## src/rtl/csa_accum.sv

```systemverilog
// csa_accum: multi-operand accumulator holding its running total in carry-save form.
// A single carry-propagate add per group runs in a dedicated cycle, off the accumulate path.
module full_adder (
  input  logic a,
  input  logic b,
  input  logic ci,
  output logic s,
  output logic co
);
  assign s  = a ^ b ^ ci;
  assign co = (a & b) | (ci & (a ^ b));
endmodule

module csa_accum #(
  parameter int IN_W   = 16,
  parameter int ACC_W  = 24,
  parameter int SIGNED = 0,
  parameter int CNT_W  = 8
) (
  input  logic             clk,
  input  logic             rst_n,
  input  logic             in_valid,
  output logic             in_ready,
  input  logic [IN_W-1:0]  in_data,
  input  logic             in_last,
  output logic             out_valid,
  input  logic             out_ready,
  output logic [ACC_W-1:0] out_data,
  output logic [CNT_W-1:0] out_count
);
  typedef enum logic [1:0] {ACC, RES, OUT} state_t;
  state_t           r_state;
  logic [ACC_W-1:0] r_s, r_c, r_out_data;
  logic [CNT_W-1:0] r_cnt, r_out_count;
  logic [ACC_W-1:0] w_ext, w_cs, w_sum, w_car;
  assign w_ext = (SIGNED != 0) ? ACC_W'($signed(in_data)) : ACC_W'(in_data);
  assign w_cs  = r_c << 1;
  for (genvar i = 0; i < ACC_W; i++) begin : g_csa
    full_adder u_fa (.a(r_s[i]), .b(w_cs[i]), .ci(w_ext[i]), .s(w_sum[i]), .co(w_car[i]));
  end
  assign in_ready  = rst_n & (r_state == ACC);
  assign out_valid = (r_state == OUT);
  assign out_data  = r_out_data;
  assign out_count = r_out_count;
  always_ff @(posedge clk) begin
    if (!rst_n) begin
      r_state     <= ACC;
      r_s         <= '0;
      r_c         <= '0;
      r_cnt       <= '0;
      r_out_data  <= '0;
      r_out_count <= '0;
    end else begin
      case (r_state)
        ACC: if (in_valid) begin
          r_s   <= w_sum;
          r_c   <= w_car;
          r_cnt <= (&r_cnt) ? r_cnt : r_cnt + 1'b1;
          if (in_last) r_state <= RES;
        end
        RES: begin
          r_out_data  <= r_s + (r_c << 1);
          r_out_count <= r_cnt;
          r_state     <= OUT;
        end
        OUT: if (out_ready) begin
          r_s     <= '0;
          r_c     <= '0;
          r_cnt   <= '0;
          r_state <= ACC;
        end
        default: r_state <= ACC;
      endcase
    end
  end
endmodule

```

## config.mk

```make
export PLATFORM = asap7
export DESIGN_NAME = csa_accum
export DESIGN_NICKNAME = d
export VERILOG_FILES = /design/src/rtl/csa_accum.sv
export SDC_FILE = /design/constraint.sdc
export NUM_CORES = 1
export LEC_CHECK = 0
export BUFFER_PORTS_ARGS = -buffer_cell BUFx2_ASAP7_75t_R
export CORE_UTILIZATION = 55
export CORNER = BC
export CTS_CLUSTER_SIZE = 28
export DETAILED_ROUTE_END_ITERATION = 10
export GPL_ROUTABILITY_DRIVEN = 0
export PLACE_DENSITY = 0.76
export SLEW_MARGIN = 20
export SYNTH_ARGS = -nofsm -noshare
export SYNTH_HDL_FRONTEND = slang
export SYNTH_SLANG_ARGS = --single-unit
```

## constraint.sdc

```tcl
# times in ps, capacitances in fF
create_clock -name clk -period 290 [get_ports clk]
set_input_delay 87 -clock clk [delete_from_list [all_inputs] [get_ports clk]]
set_output_delay 87 -clock clk [all_outputs]
set_load 2 [all_outputs]
```

### Yosys cells after proc, flatten, opt, wreduce, memory -nomap -nowiden

Index checks and enable logic that the tools add are counted.

* output and inout port bits: 34
* bits in writable memories: 0
* memories kept: 0
* bits in read-only memories: 0
* word-level logic and storage cells: 126
* input bits: 21
* latch bits: 0
* register bits after elaboration: 89

* multiplexer cells: 13
* reductions and logical operators: 6
* shift operators: 0
* add/subtract/negate cells: 2
* bitwise operators: 93
* order comparisons: 0
* divide/modulo/power cells: 0
* equal/unequal tests: 6
* $mul: 0

Operators by type and width (count)
* 24-bit 2-to-1 mux: 2
* 24-bit one-hot mux with 2 select lines: 1
* 23-bit one-hot mux with 2 select lines: 1
* 1-bit bitwise AND: 39
* 1-bit bitwise XOR: 39
* 24-bit adder: 1
* 8-bit 2-to-1 mux: 3
* 23-bit 2-to-1 mux: 1
* 8-bit one-hot mux with 2 select lines: 1
* 1-bit OR: 15
* 8-bit by 1-bit adder with 8-bit output, second input constant: 1
* 8-bit AND reduction: 1
* 2-bit 2-to-1 mux: 3
* 2-bit inequality test, second input constant: 3
* 2-bit one-hot mux with 3 select lines: 1
* 3-bit AND reduction: 2
* 4-bit AND reduction: 1
* 2-bit by 1-bit == test with 1-bit output, second input constant: 1
* 2-bit == test, second input constant: 1
* 2-bit zero test: 1
* 2-bit by 1-bit inequality test with 1-bit output, second input constant: 1
* 2-bit nonzero test: 1

### Longest topological paths before layout

Gate-level depths: netlist of the first run.

* depth in word-level cells: 5
* gate-level depth with buffers: 9
* gate-level depth less buffers: 9

### Modules after synthesis

Synthesis of the first run repeated with hierarchy kept, for this count alone.

* cell total of the unflattened synthesis: 692
* area total of the unflattened synthesis: 87.451 µm²

Modules (own cells, without submodules)
* csa_accum: seq. area each 25.952 µm², instances 1, area an instance 79.053 µm², cells each 620
* full_adder: seq. area each 0.000 µm², instances 24, area an instance 0.350 µm², cells each 3

### Worst setup path before layout of the first run

No wires, ideal clock.

* path type: register -> register
* from: register r_s[1]
* to: register r_out_data[21], in the netlist out_data[21]
* buffers on the path: 0
* stages on the path, launching flop included: 10
* required time: 281.1 ps
* arrival time: 240.3 ps
* slack: 40.7 ps
* library setup time: 8.9 ps
* path through: DFFHQNx1 > OR2x2 > FAx1 > INVx1 > MAJx2 > OA211x2 > OR4x1 > AO21x1 > OA211x2 > OR3x1

* word-level cells in the longest chain between the ends: 1

Ends and longest elaborated chain
* start, declared: line 33 `logic [ACC_W-1:0] r_s, r_c, r_out_data;`
* start signal, assigned: line 56 `r_s <= w_sum;`
* 24-bit adder: line 62 `r_out_data <= r_s + (r_c << 1);`
* end signal, assigned: line 62
* end, declared: line 33

No other way between the ends.
A chain may end at the register's enable or synchronous reset.

### Final worst setup path of the first run

* from: register r_state[1]
* to: output port out_valid

* word-level cells in the longest chain between the ends: 1

Ends and longest elaborated chain
* start, declared: line 32 `state_t r_state;`
* start signal, assigned: line 47 `r_state <= ACC;`
* start signal, assigned: line 59 `if (in_last) r_state <= RES;`
* start signal, assigned: line 64 `r_state <= OUT;`
* 2-bit == test: line 42 `assign out_valid = (r_state == OUT);`
* end, declared: line 26 `output logic out_valid,`

No other way between the ends.

==> flow_metrics.tcl, run 1 <==
set metrics [dict create \
    start_util_pct 56.0 \
    dp.cells 737 \
    ys_seq_area_share_pct 32.4 \
    row_count 44 \
    netlist_area_um2 80.1 \
    wl_m4_um 121 \
    cp_slowest_stage_delay_ps 59 \
    cts_htree_levels 3 \
    final_cells 753 \
    grt_pass1_vias 4921 \
    critPathSlowestCell "DFFHQNx2" \
    synth_area_per_cell_um2 0.129 \
    wl_m3_um 684 \
    clk_path_buf_depth 2 \
    end_kind "output pin" \
    synth_seq_cells 89 \
    insertion_delay_ps 50 \
    post-dp-hpwl_um 1050 \
    io_pins 55 \
    clkSlewWorstSetupHoldPaths_ps 21 \
    crit_path_start_kind "register" \
    fmax_mhz 3700 \
    yosys.area_share.simple_pct 18.9 \
    cts.sink_count 89 \
    io_buffers 54 \
    vias_per_cell 6.99 \
    synth_fa_ha_area_share_pct 6.70 \
    slew-limit-headroom_pct 66.7 \
    layout_min_cycle_time_ps 270 \
    regArea_um2 26.0 \
    numCtsBuffers 9 \
    wl_per_cell_um 1.86 \
    overflow 0 \
    synthCells 621 \
    drt_wl_total_um 1400 \
    grt_pass1_wl_um 2300 \
    synth_warnings 1 \
    cts_hold_buffers 0 \
    synth_ff_type "DFFHQNx1" \
    cts_setup_buffers 0 \
    firstDrtPassIters 4 \
    synthXorXnorAreaFrac_pct 8.43 \
    die_width_um 14.1 \
    post-route-util_pct 61.1 \
    finalNetCount 697 \
    fillCellCount 732 \
    path_class "reg -> out" \
    timing.final.crit_share_pct 93.2 \
    hold_class "in -> reg" \
    coreArea_um2 143 \
    critPathTopFamily "flip-flops" \
    multi_input_area_um2 47.7 \
    path_common_cell "INVx1" \
    die_h_um 14.1 \
    ys_types 41 \
    ant_nets 0 \
    synth_comb_area_leader "compound AO/OA/AOI/OAI gates" \
    slew_violations 0 \
    track_usage_pct 9.00 \
    power.density_nw_per_um2 12600 \
    dieArea_um2 198 \
    worst_pin_slew_ps 106 \
    cts_root_buffer "BUFx4" \
    worst_ep_required_time_ps 203 \
    maxCapViolations 0 \
    synth_fp_nets 658 \
    hold_viol_final 0 \
    vias 5266 \
    drive_gt1_share_pct 43.8 \
    ir_worst_vdd_mv 3.39 \
    p_total_mw 1.10 \
    finalSetupTns_ps 0 \
    wl_m2_um 557 \
    setup_violations 0 \
    grt_max_degree 47 \
    status "completed" \
    drcViolationCount 0 \
    drt_iter0_drc 99 \
    cts_tree "done" \
    worst-path-buf-inv 3 \
    cp.arrival_ps 183 \
    syn2layout_area_growth_pct 9.15 \
    path_cells "INVx1 -> NAND2x1 -> INVx1 -> BUFx2" \
    leakagePower_nw 59.1 \
    synthArstFlopShare_pct 0 \
    fin_skew_ps 3.08 \
    synth_compound_area_share_pct 25.5 \
    rsz0062_at_grt "no" \
    crit_fanout 11 \
    antenna_cells 0 \
]
## registers in the layout, indices dropped and copies added, names as in the netlist
name	flops
out_count	8
r_cnt	8
r_s	24
r_c	23
out_data	24
r_state	2
## power breakdown
| part | switching [mW] | internal, mW |
|---|---|---|
| clock network | 0.173 | 0.208 |
| logic | 0.107 | 0.0990 |
| registers | 0.0248 | 0.489 |
## layout make-up
class / count / share of cell area, %
clock buffers: 14 / 2.53
clock inverters: 2 / 0.500
inverters: 86 / 4.32
multi-input cells: 411 / 54.5
flip-flops and latches: 89 / 29.7
well taps: 88 / 2.93
repair buffers: 63 / 5.47
## cells by family after synthesis
| group | after synthesis |
|---|---|
| flip-flops | 89 |
| buffers and inverters | 121 |
| AO/OA/AOI/OAI | 169 |
| adder cells (fa/ha/maj) | 32 |
| XOR/XNOR | 42 |
| AND/OR/NAND/NOR | 168 |
## synthesized netlist by cell type, types with 3 or more instances
master / number / area, µm²
OAI21x1: 15 / 1.75
AND3x1: 12 / 1.05
NOR2x1: 10 / 0.875
INVx1: 85 / 3.72
FAx1: 16 / 3.27
AOI211x1: 3 / 0.525
XNOR2x2: 15 / 2.41
OR2x2: 21 / 1.84
AO21x1: 34 / 2.97
OA211x2: 29 / 3.38
NAND2x1: 33 / 2.89
AOI21x1: 10 / 1.17
BUFx3: 4 / 0.350
AND2x2: 62 / 5.42
XOR2x2: 26 / 4.17
OAI22x1: 36 / 5.25
OA31x2: 6 / 1.31
OA21x2: 27 / 2.76
OR3x1: 17 / 1.49
MAJx2: 16 / 2.10
BUFx2: 30 / 2.19
DFFHQNx1: 89 / 26.0
## layer usage
metal	track usage (%)	part of all wire [%]
M3	18.3	49
M4	2.55	8.7
M2	20.2	40
M6	0	0
M7	0	0
M5	2.75	2.4
## cell usage in the layout (no fill, tap or decap), types with 3 or more instances in the layout
cell type / n
BUFx2: 55
DFFHQNx1: 88
BUFx3: 8
AOI21x1: 10
AO21x1: 34
AND2x2: 62
OAI21x1: 15
AND3x1: 12
AOI211x1: 3
XOR2x2: 26
NOR2x1: 10
OA211x2: 29
OA21x2: 27
MAJx2: 16
OAI22x1: 36
INVx1: 85
BUFx4: 9
OR3x1: 17
XNOR2x2: 15
OR2x2: 21
FAx1: 16
OA31x2: 6
NAND2x1: 33
## worst paths after layout
kind                                   from                   endpoint  slack, ps  cells after the start
hold / removal                      in_last    r_state[0]$_SDFFE_PN0P_         45                      2
hold reg to reg   out_data[17]$_SDFFE_PN0P_  out_data[17]$_SDFFE_PN0P_         46                      2
setup reg to reg        r_s[1]$_SDFFE_PN0P_  out_data[21]$_SDFFE_PN0P_         34                      9
setup / recovery    r_state[1]$_SDFFE_PN0P_                  out_valid         20                      4
## stage by stage
| stage | worst slack (ps) | hold slack [ps] | cell area [µm²] |
|---|---|---|---|
| final | 19.6 | 45.5 | 87.4 |
| after detailed placement | 31.4 | 45.7 | 84.8 |
| after floorplan | 40.7 | 44.0 | 80.1 |
| after CTS | 6.90 | 43.8 | 87.4 |
| after global placement | 33.4 | 45.5 | 84.8 |
| after global routing | 11.4 | 41.9 | 87.4 |
## repair_timing
| action | 4_1_cts | 5_1_grt |
|---|---|---|
| resized for setup | 0 | 1 |
| endpoints found under the setup margin | 0 | 1 |
| hold endpoints to repair | 0 | 0 |
(Power assumes the default switching activity.)
==> run 2, diff against run 1 <==
Settings changed: CORE_UTILIZATION 55 to 33, PLACE_DENSITY 0.76 to not set.
==> run 2 against run 1 <==
First-iteration DRC count rose by 10%. Wire length up 8.9%. Count of clock-buffer cells in the layout down 2. Core utilization decreased by 25 points. Maximum frequency decreased by 0.42%. Largest cell class unchanged. Hold slack got worse by 0.15 ps. Flip-flop and latch count did not move. Highest routed layer unchanged. Power down 3.8%. Critical path depth stayed put. Die area grew 56%. Clock power fell by 11%. Clock skew up 0.51 ps.
==> flow_metrics.tcl, run 2 (same netlist as run 1, synthesis figures left out) <==
set metrics [dict create \
    status "completed" \
    path_class "reg -> out" \
    ant_nets 0 \
    layout_common_cells "89 x DFFHQNx1, 85 x INVx1, 62 x AND2x2, 54 x BUFx2, 36 x OAI22x1" \
    clkSlewWorstSetupHoldPaths_ps 19 \
    io_pins 55 \
    drive_gt1_share_pct 43.4 \
    slew_violations 0 \
    wl_m4_um 117 \
    wl_m2_um 641 \
    cts.sink_count 89 \
    syn2layout_area_growth_pct 9.35 \
    cts_hold_buffers 0 \
    cts_resized 0 \
    dieArea_um2 309 \
    die_width_um 17.6 \
    dp.cells 762 \
    fmax_mhz 3680 \
    rsz0062_at_grt "no" \
    cp.arrival_ps 185 \
    ir_worst_vdd_mv 3.80 \
    finalSetupTns_ps 0 \
    io_buffers 54 \
    clk_path_buf_depth 2 \
    track_usage_pct 6.23 \
    finalNetCount 696 \
    antenna_cells 0 \
    die_h_um 17.6 \
    worst_ep_required_time_ps 203 \
    setup_violations 0 \
    wl_m3_um 739 \
    maxCapViolations 0 \
    slew-limit-headroom_pct 67.6 \
    grt_pass1_wl_um 2470 \
    crit_fanout 9 \
    drt_wl_total_um 1520 \
    drt_iter0_drc 109 \
    fillCellCount 1137 \
    firstDrtPassIters 2 \
    overflow 0 \
    power.density_nw_per_um2 12100 \
    hold_viol_final 0 \
    cts_tree "done" \
    wl_per_cell_um 1.96 \
    drcViolationCount 0 \
    insertion_delay_ps 50 \
    routed.top_layer "M5" \
    timing.final.crit_share_pct 93.6 \
    layout_min_cycle_time_ps 272 \
    cts_htree_levels 3 \
    coreArea_um2 239 \
    cts_setup_buffers 0 \
    numCtsBuffers 9 \
    end_kind "output pin" \
    p_total_mw 1.06 \
    crit_path_start_kind "register" \
    start_util_pct 33.5 \
    cts_root_buffer "BUFx4" \
    row_count 57 \
    hold_class "in -> reg" \
    final_cells 777 \
    place_area_um2 85.6 \
    post-dp-hpwl_um 1140 \
    leakagePower_nw 58.7 \
    vias_per_cell 6.77 \
    grt_pass1_vias 5015 \
    vias 5258 \
    fin_area_um2 87.6 \
    worst_pin_slew_ps 104 \
    fin_skew_ps 3.58 \
    final_common_cell "DFFHQNx1" \
    grt_max_degree 70 \
    post-route-util_pct 36.6 \
]
==> run 2: cell count changes in the layout (fill, tap and decap cells not counted) <==
cell          change
BUFx12            +1
BUFx2             -1
BUFx24            -1
BUFx3             -3
BUFx4f            -1
BUFx6f            +2
CKINVDCx5p33      -1
DFFHQNx1          +1
DFFHQNx2          -1
INVx3             +3
INVx6             -1
==> run 2: path summary, 6_finish.rpt <==
kind / from / end / slack (ps) / depth (start not counted)
min: in_last / r_state[0]$_SDFFE_PN0P_ / 45 / 2
max reg2reg: r_s[1]$_SDFFE_PN0P_ / out_data[13]$_SDFFE_PN0P_ / 34 / 9
max: r_state[1]$_SDFFE_PN0P_ / out_valid / 18 / 4
min reg2reg: out_data[22]$_SDFFE_PN0P_ / out_data[22]$_SDFFE_PN0P_ / 46 / 2
==> run 2: final cells by class <==
| type | count | area [µm²] | share of cell area [%] |
|---|---|---|---|
| clock buffers | 12 | 1.82 | 2.08 |
| clock inverters | 3 | 0.219 | 0.250 |
| well taps | 114 | 3.32 | 3.79 |
| repair buffers | 62 | 4.81 | 5.49 |
| flip-flops and latches | 89 | 26.0 | 29.6 |
| inverters | 86 | 3.78 | 4.31 |
| multi-input cells | 411 | 47.7 | 54.4 |
==> run 2: critical path: stages (launching register included) <==
cell and delay, ps:
DFFHQNx1 58, INVx1 32, NAND2x1 21, INVx1 8, BUFx2 16
==> run 2: report_power, final <==
group | total (mW) | leakage [nW] | switching [mW] | internal [mW]
Clock | 0.338 | 1.74 | 0.167 | 0.172
Sequential | 0.514 | 14.6 | 0.0246 | 0.490
Combinational | 0.208 | 42.4 | 0.108 | 0.0992
==> run 2: stage by stage <==
step | setup WS (ps) | hold WS (ps)
5_1_grt | 7.48 | 42.1
4_1_cts | 16.4 | 43.8
3_3_place_gp | 33.8 | 46.0
2_1_floorplan | 40.7 | 44.0
3_5_place_dp | 32.9 | 45.6
6_report | 18.4 | 45.3
==> run 2: layer usage <==
metal  GRT usage [%]  vias to the layer above
M1                 -                     2111
M2              14.9                     2902
M3              12.2                      206
M4              2.19                       39
M5              1.13                        0
M6                 0                        0
M7                 0                        -
==> run 3, diff against run 2 <==
Settings changed: CORE_MARGIN set to 1.5.
==> run 3 against run 2 <==
Global-route usage down 0.75 points. Sequential share of layout area grew 0.099 points. Combinational power is essentially flat. Flip-flop and latch count unchanged. Critical path depth increased by 5. Via count rose by 1.9%. Register-to-register slack hardly changed. Critical endpoint is now out_data[21]$_SDFFE_PN0P_. First-iteration DRC count down 28%. Hold slack improved by 0.14 ps. Die area up 12%.
==> flow_metrics.tcl, run 3 (same netlist as run 1, synthesis figures left out) <==
set metrics [dict create \
    finalNetCount 697 \
    rsz0062_at_grt "no" \
    fmax_mhz 3900 \
    cp.arrival_ps 305 \
    drt_wl_total_um 1530 \
    worst_ep_required_time_ps 339 \
    cts_htree_levels 3 \
    final_common_cell "DFFHQNx1" \
    start_util_pct 33.5 \
    grt_pass1_vias 4955 \
    maxCapViolations 0 \
    dieArea_um2 345 \
    layout_common_cells "89 x DFFHQNx1, 85 x INVx1, 62 x AND2x2, 56 x BUFx2, 36 x OAI22x1" \
    coreArea_um2 239 \
    finalSetupTns_ps 0 \
    syn2layout_area_growth_pct 8.99 \
    cts_setup_buffers 0 \
    overflow 0 \
    fillCellCount 1114 \
    hold_class "in -> reg" \
    cts.sink_count 89 \
    crit_path_start_kind "register" \
    drcViolationCount 0 \
    status "completed" \
    clkSlewWorstSetupHoldPaths_ps 22 \
    row_count 57 \
    ant_nets 0 \
    slew_violations 0 \
    final_cells 778 \
    antenna_cells 0 \
    insertion_delay_ps 51 \
    slew-limit-headroom_pct 59.0 \
    cts_resized 0 \
    io_buffers 54 \
    cts_hold_buffers 0 \
    timing.final.crit_share_pct 88.5 \
    end_kind "register" \
    leakagePower_nw 58.3 \
    worst_pin_slew_ps 131 \
    clk_path_buf_depth 2 \
    drt_iter0_drc 79 \
    vias_per_cell 6.89 \
    layout_min_cycle_time_ps 257 \
    dp.cells 763 \
    numCtsBuffers 9 \
    vias 5359 \
    wl_per_cell_um 1.96 \
    power.density_nw_per_um2 11700 \
    grt_max_degree 48 \
    fin_skew_ps 4.23 \
    cts_root_buffer "BUFx4" \
    cts_tree "done" \
    path_class "reg -> reg" \
    post-dp-hpwl_um 1190 \
    setup_violations 0 \
    ir_worst_vdd_mv 3.91 \
    die_h_um 18.6 \
    grt_pass1_wl_um 2470 \
    firstDrtPassIters 2 \
    crit_fanout 5 \
    place_area_um2 85.5 \
    fin_area_um2 87.3 \
    hold_viol_final 0 \
    io_pins 55 \
    die_width_um 18.6 \
    drive_gt1_share_pct 43.5 \
    track_usage_pct 5.48 \
]
-- run 3: cell count changes in the layout (fill, tap and decap cells not counted), sizes merged --
| cell | delta |
|---|---|
| BUF | +1 |
-- run 3: area by class of cell --
class	count	area, µm²	area share, %
Clock buffer	12	1.50	1.72
Timing Repair Buffer	63	4.78	5.48
Multi-Input combinational cell	411	47.7	54.6
Sequential cell	89	26.0	29.7
Clock inverter	3	0.277	0.317
Inverter	86	3.78	4.33
Tap cell	114	3.32	3.81
-- run 3: critical path: stages (launching register included) --
cell and delay [ps]:
DFFHQNx1 52, OR2x2 23, FAx1 21, INVx1 12
MAJx2 23, OA211x2 27, OR4x1 31, AO21x1 22
OA211x2 24, OR3x1 19
-- run 3: report_power, final --
part,internal (mW),leakage [nW],switching (mW)
Clock,0.136,1.44,0.167
Sequential,0.490,14.6,0.0246
Combinational,0.0990,42.2,0.108
Total,0.725,58.3,0.300
-- run 3: worst paths after layout --
kind,from,endpoint,slack [ps],cells after the start
max,r_s[1]$_SDFFE_PN0P_,out_data[21]$_SDFFE_PN0P_,33,9
min,in_last,r_state[0]$_SDFFE_PN0P_,45,2
max reg2reg,r_s[1]$_SDFFE_PN0P_,out_data[21]$_SDFFE_PN0P_,33,9
min reg2reg,out_data[22]$_SDFFE_PN0P_,out_data[22]$_SDFFE_PN0P_,46,2
-- run 3: per-layer routing --
layer  GRT usage (%)  wire length, µm  vias up  part of all wire, %
M1                 -                -     2114                    -
M7                 0                0        -                    0
M3              10.7              734      205                   48
M4              1.70              105       36                  6.9
M2              12.9              653     3004                   43
M5              1.40               34        0                  2.2
M6                 0                0        0                    0
-- run 3: through the flow --
stage	setup WS (ps)	power (mW)	utilization (%)	hold slack (ps)
2_1_floorplan	40.7	0.711	-	44.0
3_3_place_gp	34.0	0.739	35.7	45.6
3_5_place_dp	31.2	0.742	35.7	46.0
4_1_cts	33.8	1.03	36.5	43.1
5_1_grt	27.0	1.06	36.5	42.6
6_report	33.3	1.02	36.5	45.5
